==> src/rtl/cpu_in_port.sv <==
`default_nettype none
// ============================================================================
//  Module   : cpu_in_port
//  Purpose  : CPU IN byte port. Samples 8 raw GPIO pins, synchronises and
//             debounces them, and offers each newly accepted stable byte to
//             the CPU IN opcode through a ready/read handshake.
//  Revision : 1.0 - initial release
// ----------------------------------------------------------------------------
//  Ports
//    clk          in   1  system clock, all state on rising edge
//    reset_i      in   1  asynchronous active-high reset
//    pins_i       in   8  raw asynchronous GPIO byte
//    clk_en_i     in   1  CPU clock enable, qualifies in_strobe_i
//    in_strobe_i  in   1  IN-opcode read strobe
//    in_value_o   out  8  latest accepted debounced byte
//    in_ready_o   out  1  an unread accepted byte is present
//    overrun_o    out  1  an accepted byte was replaced before being read
// ============================================================================
module cpu_in_port #(
    parameter int SYNC_STAGES  = 2,
    parameter int DEBOUNCE_CNT = 16
) (
    input  logic       clk,
    input  logic       reset_i,
    input  logic [7:0] pins_i,
    input  logic       clk_en_i,
    input  logic       in_strobe_i,
    output logic [7:0] in_value_o,
    output logic       in_ready_o,
    output logic       overrun_o
);

    localparam int                CNT_W   = $clog2(DEBOUNCE_CNT + 1);
    localparam logic [CNT_W-1:0]  CNT_MAX = CNT_W'(DEBOUNCE_CNT - 1);

    // Synchronizer chain; index SYNC_STAGES-1 is the oldest (settled) stage.
    logic [SYNC_STAGES-1:0][7:0] sync_chain;
    logic [7:0]                  sync;

    logic [7:0]       candidate;
    logic [CNT_W-1:0] cnt;
    logic [7:0]       stable;

    logic accept;
    logic rd;

    always_ff @(posedge clk or posedge reset_i) begin
        if (reset_i) begin
            sync_chain <= '0;
        end else begin
            sync_chain <= {sync_chain[SYNC_STAGES-2:0], pins_i};
        end
    end

    assign sync = sync_chain[SYNC_STAGES-1];

    // Any change in the synchronised value restarts the count; the count
    // saturates so a long-steady input never re-triggers.
    always_ff @(posedge clk or posedge reset_i) begin
        if (reset_i) begin
            candidate <= '0;
            cnt       <= '0;
        end else if (sync != candidate) begin
            candidate <= sync;
            cnt       <= '0;
        end else if (cnt < CNT_MAX) begin
            cnt <= cnt + 1'b1;
        end
    end

    // A glitch that settles back to the current stable value reaches
    // saturation with candidate == stable, so it never produces an event.
    assign accept = (cnt == CNT_MAX) && (sync == candidate) && (candidate != stable);
    assign rd     = in_strobe_i & clk_en_i;

    always_ff @(posedge clk or posedge reset_i) begin
        if (reset_i) begin
            stable <= '0;
        end else if (accept) begin
            stable <= candidate;
        end
    end

    always_ff @(posedge clk or posedge reset_i) begin
        if (reset_i) begin
            in_value_o <= '0;
            in_ready_o <= 1'b0;
            overrun_o  <= 1'b0;
        end else if (accept) begin
            in_value_o <= candidate;
            if (rd) begin
                // The read on this edge consumed the previous byte.
                in_ready_o <= 1'b1;
                overrun_o  <= 1'b0;
            end else if (!in_ready_o) begin
                in_ready_o <= 1'b1;
            end else begin
                overrun_o  <= 1'b1;
            end
        end else if (rd) begin
            in_ready_o <= 1'b0;
            overrun_o  <= 1'b0;
        end
    end

endmodule
`default_nettype wire

==> config.mk <==
export PLATFORM = asap7
export DESIGN_NAME = cpu_in_port
export DESIGN_NICKNAME = d
export VERILOG_FILES = /design/src/rtl/cpu_in_port.sv
export SDC_FILE = /design/constraint.sdc
export NUM_CORES = 1
export LEC_CHECK = 0
export ABC_AREA = 1
export BUFFER_PORTS_ARGS = -buffer_cell BUFx2_ASAP7_75t_R
export CORE_MARGIN = 1
export CORE_UTILIZATION = 30
export CORNER = BC
export DETAILED_ROUTE_END_ITERATION = 16
export PLACE_DENSITY_LB_ADDON = 0.05
export RECOVER_POWER = 25
export SETUP_SLACK_MARGIN = 50.0
export SLEW_MARGIN = 20
export SYNTH_ARGS = -nofsm -noshare
export SYNTH_HDL_FRONTEND = slang
export SYNTH_SLANG_ARGS = --single-unit
==> constraint.sdc <==
# times in ps, capacitances in fF
create_clock -name clk -period 205 [get_ports clk]
set_clock_uncertainty 20 [all_clocks]
set_input_delay 20.5 -clock clk [delete_from_list [all_inputs] [get_ports clk]]
set_output_delay 20.5 -clock clk [all_outputs]
set_load 2 [all_outputs]
Word level (Yosys, flattened, before mapping)

Cells that the tools add are included.

Bits in registers: 39

$add $sub $neg: 1
Magnitude comparators: 1
Equality and inequality tests: 4
Multiplexer cells: 7
Bitwise gates (word level): 1
Reductions and logical operators: 6

Operators with widths:

| operator            | count |
|---|---|
| $ne 8x8->1          | 2 |
| $mux 5              | 2 |
| $eq 8x8->1          | 1 |
| $reduce_bool 2->1   | 3 |
| $add 5x1->5 const B | 1 |
| $eq 5x4->1 const B  | 1 |
| $lt 5x4->1 const B  | 1 |
| $mux 1              | 5 |
| $logic_and 1x1->1   | 2 |
| $reduce_and 2->1    | 1 |
| $and 1x1->1         | 1 |

Logic depth before layout (Yosys ltp)

Gate-level depths: netlist of run 1.

Depth after elaboration: 5
Depth in mapped cells: 7
Depth with buffers taken out: 7

Worst setup path after synthesis of run 1

No wires, ideal clock.

Kind: register -> register
From: register candidate[4]
To: register overrun_o
Library setup time: 15.1 ps
Arrival time: 154.6 ps
Data required time: 169.9 ps
Path slack: 15.3 ps
Cell stages (with the launch flop): 7
Path buffers: 0
Cell sequence: DFFASRHQNx1 -> XNOR2x1 -> NAND2x1 -> NOR2x1 -> AOI21x1 -> NAND2x2 -> OAI21x1

Word-level cells in the longest chain between the ends: 5

Ends and longest elaborated chain:

| what                        | RTL line | text |
|---|---|---|
| start, declared             | 40       | `logic [7:0] candidate;` |
| start signal, assigned      | 64       | `candidate <= sync;` |
| $eq 8x8->1                  | 73       | `assign accept = (cnt == CNT_MAX) && (sync == candidate) && (candidate != stable);` |
| $logic_and 1x1->1           | 73       |  |
| $logic_and 1x1->1 (*)       | 73       |  |
| $reduce_bool 2->1 (no line) | n/a      |  |
| $reduce_and 2->1 (no line)  | n/a      |  |
| end signal, assigned        | 88       | `overrun_o <= 1'b0;` |
| end signal, assigned        | 94       | `overrun_o <= 1'b0;` |
| end signal, assigned        | 98       | `overrun_o <= 1'b1;` |
| end, declared               | 30       | `output logic overrun_o` |

Mark *: on every way between the ends. The rest lies on a longest branch, timed or not.
A chain may end at the register's enable or synchronous reset.

Worst setup path after layout of run 1

From: register candidate[7]
To: register in_ready_o

Word-level cells in the longest chain between the ends: 4

Ends and longest elaborated chain:

| what                                        | RTL line | text |
|---|---|---|
| $eq 8x8->1                                  | 73       |  |
| $logic_and 1x1->1                           | 73       |  |
| $logic_and 1x1->1 (*)                       | 73       |  |
| $mux 1 or $reduce_bool 2->1 (tied branches) | n/a      |  |
| end signal, assigned                        | 87       | `in_ready_o <= 1'b0;` |
| end signal, assigned                        | 93       | `in_ready_o <= 1'b1;` |
| end signal, assigned                        | 96       | `in_ready_o <= 1'b1;` |
| end, declared                               | 29       | `output logic in_ready_o,` |

Marks and branches as above.

==> flow_summary.yaml, run 1 <==
status:
  status: "complete, no violations"
critical_path:
  crit_buf_inv: 2
  startpoint_type: "flip-flop"
  crit_fanout: 4
  crit_slowest_cell: "DFFASRHQNx1"
  critPathArrivalTime_ps: 204
  cpPeakStageDelay_ps: 57
  required_ps: 212
  path_delay_family: "flip-flops"
  critPathCaptureType: "flip-flop"
  path_class: "reg -> reg"
  path_cells: "BUFx3 > XNOR2x1 > NAND2x1 > NOR2x1 > AOI21x1 > BUFx3 > NAND2x2 > NAND2x1"
timing:
  max_freq_ghz: 5.07
  finalSetupViolations: 0
  period_share_pct: 96.2
  postLayoutSetupSlackWorst_ps: 7.72
  hold_viol_final: 0
  final.setup.tns_ps: 0
  drv_slew: 0
  period_minus_slack_ps: 197
  slew_headroom_pct: 59.5
  rsz0062_at_grt: "yes"
  holdWs_ps: 3.87
  tightest_slew_ps: 129
grt:
  grt_max_degree: 40
  grt_use_m4_pct: 1.79
  grt_pass1_vias: 1772
  overflow: 0
  use_m2_pct: 10.3
  grt_first_pass_wirelength_um: 808
  m3_usage_pct: 9.70
  grt_busiest_layer: "M2"
  grt_usage_pct: 4.72
routing:
  routedWlPerCell_um: 1.26
  drc_errors: 0
  postRouteAntennaNets: 0
  num_vias: 1720
  first_pass_iters: 3
  viasPerCell: 4.57
  drtIter0Drc: 31
  wl_um: 474
finish:
  stdcell_count: 376
  fin_nets: 317
  final_area_um2: 39.4
  antenna_cells: 0
  fill_cells: 498
  layout_commonest_cell: "BUFx2"
  final_cell_mix: "61 x BUFx2, 39 x DFFASRHQNx1, 39 x TIEHIx1"
  drive_gt1_share_pct: 39.9
  final_core_util_pct: 43.1
  syn_to_final_growth_pct: 38.7
die:
  io_pins: 22
  fp-row-count: 35
  die_x_um: 11.7
  dieHeight_um: 11.7
  die_area_um2: 137
  design.core.area_um2: 91.3
  start_util_pct: 31.1
clocking:
  clkSlewWorstSetupHoldPaths_ps: 29
  cts_buffer_depth: 2
  root_buffer: "BUFx2"
  htree_levels: 2
  cts_tree: "done"
  cts.sinks: 39
  clk_latency_ps: 40
  cts-buffers-inserted: 5
run:
  cap_violations: 0
synthesis:
  synth_top_cell_area_share_pct: 52.1
  yosys_warnings: 1
  syn_area_um2: 28.4
  ys_seq_area_share_pct: 52.1
  synth_seq_cells: 39
  post-synth-top-area-cell: "DFFASRHQNx1"
  ys_types: 22
  syn_avg_cell_area_um2: 0.161
  synthTopCellsByArea: "DFFASRHQNx1 52%, XNOR2x1 9.9%, INVx1 6.3%"
  syn_inst: 176
pwr:
  leakage_nw: 20.1
  finalPower_mw: 0.434
  power_density_mw_per_mm2: 11000
  ir_drop_mv: 3.39
placement:
  place_area_um2: 33.7
  detailed_place_hpwl_um: 328
  dp_cells: 308
  pre_cts_slack_ps: 5.41
  gp_congestion: 0.515
  numPortBuffers: 21
worst_hold_path:
  hp-class: "in -> reg"
==> report_power, final <==
part	internal [mW]	switching (mW)
Combinational	0.0375	0.0370
Sequential	0.206	0.00820
Clock	0.0449	0.100
==> sequential cells by signal (all words and copies together) (netlist names) <==
name / flops
cnt: 5
sync: 8
in_value_o: 8
overrun_o: 1
sync_chain: 8
in_ready_o: 1
candidate: 8
==> cell type report <==
cell class              instances  area [um^2]  area share, %
flip-flops and latches         39         14.8           37.6
multi-input cells              94         11.5           29.3
repair buffers                 84         6.72           17.1
well taps                      70         2.04           5.19
inverters                      42         1.98           5.04
tie cells                      39         1.71           4.33
clock buffers                   6        0.437           1.11
clock inverters                 2        0.146          0.370
==> path summary, 6_finish.rpt <==
| path | cells after the start | start | end | slack (ps) |
|---|---|---|---|---|
| min in group asynchronous | 5 | reset_i | sync[4] | 22 |
| hold reg to reg | 1 | sync_chain[0] | sync[0] | 11 |
| setup / recovery | 8 | candidate[7] | in_ready_o | 8 |
| max in group asynchronous | 5 | reset_i | sync[2] | 116 |
| hold / removal | 5 | pins_i[5] | sync_chain[5] | 4 |
| setup reg to reg | 8 | candidate[7] | in_ready_o | 8 |
==> timing repair <==
item                                    4_1_cts  5_1_grt
endpoints found under the setup margin       23       25
setup buffers                                17        2
cloned                                        1        0
hold endpoints to repair                     49        1
resized for setup                            18        1
hold buffers                                 39        1
pin swaps                                     6        6
==> worst register-to-register path, stage delays in order, from the launching register on <==
cell	delay [ps]
DFFASRHQNx1	57
BUFx3	21
XNOR2x1	15
NAND2x1	10
NOR2x1	10
AOI21x1	11
BUFx3	20
NAND2x2	10
NAND2x1	10
==> cells by family (layout without fill, tap and decap cells) <==
kind of cell    after synthesis  in the layout  share of synthesized area (%)
xor+xnor                     24             24                           14.4
simple gates                 53             54                           19.7
buf+inv                      43            134                           7.45
compound gates               16             16                           6.22
other cells                   1             39                          0.154
flops                        39             39                           52.1
==> routing by layer <==
metal | up-vias | wire length, um | part of all wire [%]
M1 | 710 | - | -
M2 | 954 | 198 | 42
M3 | 42 | 236 | 50
M4 | 14 | 25 | 5.3
M5 | 0 | 13 | 2.7
M6 | 0 | 0 | 0
M7 | - | 0 | 0
==> synthesized netlist by cell type, drive strengths merged <==
master     instances
NAND3              4
AND3               3
DFFASRHQN         39
XNOR2             16
OAI21              6
AO21               1
TIEHI              1
NAND2             21
AND2               2
AOI21              4
NOR3               3
BUF                1
NOR2              17
XOR2               8
OR2                1
OA21               5
AND4               2
INV               42
No activity file was read; power rests on OpenSTA's default activity.
==> inputs of run 2 (changes only) <==
Settings changed: PLACE_DENSITY_LB_ADDON 0.05 to not set.
==> flow_summary.yaml, run 2 (same netlist as run 1, synthesis figures left out) <==
die:
  fp-row-count: 35
  io_pins: 22
  start_util_pct: 31.1
  die_area_um2: 137
  design.core.area_um2: 91.3
  die_x_um: 11.7
  dieHeight_um: 11.7
pwr:
  power_density_mw_per_mm2: 11700
  leakage_nw: 20.4
  ir_drop_mv: 4.06
  finalPower_mw: 0.465
critical_path:
  critPathArrivalTime_ps: 200
  required_ps: 212
  critPathCaptureType: "flip-flop"
  crit_fanout: 5
  path_class: "reg -> reg"
  startpoint_type: "flip-flop"
clocking:
  cts_tree: "done"
  cts_buffer_depth: 2
  htree_levels: 2
  cts.sinks: 39
  root_buffer: "BUFx2"
  clkSlewWorstSetupHoldPaths_ps: 30
  cts-buffers-inserted: 5
  clk_latency_ps: 41
timing:
  rsz0062_at_grt: "yes"
  finalSetupViolations: 0
  max_freq_ghz: 5.17
  holdWs_ps: 2.89
  drv_slew: 0
  slew_headroom_pct: 57.8
  period_share_pct: 94.3
  final.setup.tns_ps: 0
  period_minus_slack_ps: 193
  tightest_slew_ps: 135
  hold_viol_final: 0
grt:
  grt_use_m4_pct: 1.59
  use_m2_pct: 9.35
  grt_pass1_vias: 1825
  grt_first_pass_wirelength_um: 808
  grt_max_degree: 40
  grt_usage_pct: 4.57
  grt_busiest_layer: "M3"
  overflow: 0
  m3_usage_pct: 9.97
routing:
  m2_length_um: 169
  postRouteAntennaNets: 0
  dr_wl_m4_um: 26
  num_vias: 1761
  first_pass_iters: 2
  drc_errors: 0
  wl_m3_um: 247
  drtIter0Drc: 45
  wl_um: 455
  viasPerCell: 4.70
  routedWlPerCell_um: 1.21
finish:
  fin_nets: 316
  multi_input_area_um2: 11.9
  drive_gt1_share_pct: 40.0
  layout_commonest_cell: "BUFx2"
  antenna_cells: 0
  seqCellArea_um2: 14.8
  syn_to_final_growth_pct: 39.8
  final_core_util_pct: 43.4
  fill_cells: 462
  final_cell_mix: "57 x BUFx2, 39 x DFFASRHQNx1, 39 x TIEHIx1"
placement:
  detailed_place_hpwl_um: 305
  numPortBuffers: 21
  gp_congestion: 0.540
status:
  status: "complete, no violations"
worst_hold_path:
  hp-class: "in -> reg"
run:
  cap_violations: 0
-- run 2: changes by cell type in the layout (fill, tap and decap cells not counted), sizes merged --
cell | previous run | this run
BUF | 90 | 88
AND2 | 2 | 3
-- run 2: report_power, final --
| group | leakage, nW | internal [mW] | total (mW) | switching (mW) |
|---|---|---|---|---|
| clock | 0.576 | 0.0733 | 0.177 | 0.104 |
| combinational | 15.4 | 0.0363 | 0.0732 | 0.0368 |
| sequential | 4.35 | 0.206 | 0.214 | 0.00849 |
-- run 2: what timing repair did --
action,CTS,global route
hold buffers,39,0
hold endpoints to repair,49,0
gates cloned,2,0
setup endpoints to repair,23,25
resized for setup,17,2
pin swaps,26,3
setup buffers,14,4
-- run 2: final timing paths --
path                               start            end  slack (ps)  depth (start not counted)
setup / recovery            candidate[4]  in_value_o[3]          12                          6
hold / removal               in_strobe_i     in_ready_o           3                          6
setup reg to reg            candidate[4]  in_value_o[3]          12                          6
hold reg to reg            sync_chain[2]        sync[2]           8                          1
max in group asynchronous        reset_i  in_value_o[5]         113                          5
min in group asynchronous        reset_i  sync_chain[5]          16                          5
-- run 2: layout make-up --
| type | count | area share (%) |
|---|---|---|
| sequential | 39 | 37.3 |
| multi-input combinational | 95 | 30.0 |
| timing repair buffer | 82 | 16.5 |
| tap | 70 | 5.15 |
| inverter | 42 | 4.89 |
| tie | 39 | 4.30 |
| clock buffer | 6 | 1.51 |
| clock inverter | 2 | 0.441 |
-- run 2: layer usage --
layer,part of all wire (%),vias up
M7,0,-
M3,54,61
M1,-,711
M2,37,975
M6,0,0
M4,5.7,14
M5,2.4,0
-- run 2: per-stage QoR --
stage | instances | cell area (um^2) | setup slack, ps
global route | 375 | 39.7 | 3.68
detailed placement | 308 | 33.7 | 6.02
CTS | 371 | 39.3 | 10.3
floorplan | 214 | 30.0 | 17.4
finish | 375 | 39.7 | 11.7
global placement | 308 | 33.7 | 8.66
-- run 2: critical path: stages, from the launching register on --
cell,delay [ps]
DFFASRHQNx1,62
XNOR2x1,22
NAND2x1,13
NOR2x2,18
NAND2x2,22
NOR3x1,13
NOR2x1,8
==> inputs of run 3 (changes only) <==
Settings changed: RECOVER_POWER 25 to 100, REMOVE_ABC_BUFFERS set to 1.
==> flow_summary.yaml, run 3 (same netlist as run 1, synthesis figures left out) <==
timing:
  hold_viol_final: 0
  slew_headroom_pct: 60.9
  finalSetupViolations: 0
  final.setup.tns_ps: 0
  rsz0062_at_grt: "yes"
  period_share_pct: 96.9
  period_minus_slack_ps: 199
  max_freq_ghz: 5.03
  holdWs_ps: 3.34
  tightest_slew_ps: 125
  drv_slew: 0
grt:
  grt_pass1_vias: 1801
  grt_first_pass_wirelength_um: 778
  grt_max_degree: 40
  overflow: 0
  grt_usage_pct: 4.42
critical_path:
  path_delay_family: "simple AND/OR/NAND/NOR gates"
  path_cells: "XNOR2x1 > NAND2x1 > NOR2x2 > BUFx2 > AND2x2 > AOI21x1 > NOR2x1"
  crit_buf_inv: 1
  worst-path-stages: 7
  crit_fanout: 6
  required_ps: 211
  cpPeakStageDelay_ps: 54
  critPathCaptureType: "flip-flop"
  startpoint_type: "flip-flop"
  crit_slowest_cell: "DFFASRHQNx1"
  ff2ff_path_depth: 7
  path_class: "reg -> reg"
  critPathArrivalTime_ps: 205
finish:
  syn_to_final_growth_pct: 43.4
  fill_cells: 479
  final_cell_mix: "67 x BUFx2, 39 x DFFASRHQNx1, 39 x TIEHIx1"
  antenna_cells: 0
  fin_nets: 330
  seqCellArea_um2: 14.8
  final_area_um2: 40.7
  multi_input_area_um2: 11.5
  layout_commonest_cell: "BUFx2"
  drive_gt1_share_pct: 41.7
routing:
  viasPerCell: 4.66
  dr_wl_m4_um: 26
  highest_layer: "M5"
  num_vias: 1811
  drtIter0Drc: 21
  routedWlPerCell_um: 1.17
  wl_m3_um: 240
  wl_um: 457
  drc_errors: 0
  postRouteAntennaNets: 0
  m2_length_um: 176
  first_pass_iters: 2
clocking:
  clkSlewWorstSetupHoldPaths_ps: 29
  clk_latency_ps: 40
  cts.sinks: 39
  cts-buffers-inserted: 5
  root_buffer: "BUFx2"
  htree_levels: 2
  cts_tree: "done"
  cts_buffer_depth: 2
placement:
  place_area_um2: 33.8
  numPortBuffers: 21
  detailed_place_hpwl_um: 311
  gp_congestion: 0.532
pwr:
  seq_power_share_pct: 45.5
  finalPower_mw: 0.469
  p_int_mw: 0.321
  combPwrFrac_pct: 17.2
  p_switching_mw: 0.148
  p_sw_share_pct: 31.6
  power.share.clock_pct: 37.3
  leakage_nw: 21.6
  power_density_mw_per_mm2: 11500
  ir_drop_mv: 3.68
worst_hold_path:
  min_path_cells: 5
  hp-class: "in -> reg"
die:
  fp-row-count: 35
  design.core.area_um2: 91.3
  dieHeight_um: 11.7
  start_util_pct: 31.1
  io_pins: 22
  die_area_um2: 137
  die_x_um: 11.7
run:
  cap_violations: 0
status:
  status: "complete, no violations"
run 3: changes by cell type in the layout (fill, tap and decap cells not counted), sizes merged:
| cell | change |
|---|---|
| BUF | +15 |
| NAND2 | -1 |
run 3: per-layer routing:
metal,vias to the layer above,track usage [%]
M7,-,0
M5,0,1.28
M4,17,1.68
M2,994,9.32
M1,733,-
M3,67,9.27
M6,0,0
run 3: worst paths after layout:
check / start / to / slack, ps
worst min-delay path: pins_i[1] / sync_chain[1] / 3
worst max-delay path: candidate[2] / in_value_o[3] / 6
min in group asynchronous: reset_i / sync_chain[4] / 20
max in group asynchronous: reset_i / cnt[1] / 117
worst min register to register: sync_chain[3] / sync[3] / 11
worst max register to register: candidate[2] / in_value_o[3] / 6
run 3: what timing repair did:
action                     CTS  global route
cloned                       1             0
pin swaps                    9            10
setup buffers               25             8
setup endpoints to repair   23            24
resized for setup           17             5
hold buffers                38             0
hold endpoints to repair    49             0
run 3: through the flow:
stage               utilization, %  setup slack, ps  instances
floorplan                        -             15.3        213
global placement              37.0             6.99        309
detailed placement            37.0             5.00        309
CTS                           44.0             7.01        381
global route                  44.5            0.420        389
finish                        44.5             6.29        389
run 3: cell type report:
class                      instances  area share (%)
tap                               70            5.02
multi-input combinational         94            28.3
timing repair buffer              97            19.5
sequential                        39            36.3
clock inverter                     2           0.430
clock buffer                       6            1.47
tie                               39            4.19
inverter                          42            4.77
run 3: power by group through the flow:
stage,clock network (mW),registers (mW),logic [mW]
after floorplan,0,0.222,0.0435
after global placement,0,0.222,0.0523
after detailed placement,0,0.222,0.0526
final,0.175,0.214,0.0807
after CTS,0.179,0.214,0.0786
after global routing,0.189,0.214,0.0849
run 3: worst reg2reg max path, stage by stage (launching register included):
cell         delay (ps)
DFFASRHQNx1          54
XNOR2x1              22
NAND2x1              12
NOR2x2               13
BUFx2                17
AND2x2               26
AOI21x1              13
NOR2x1                9
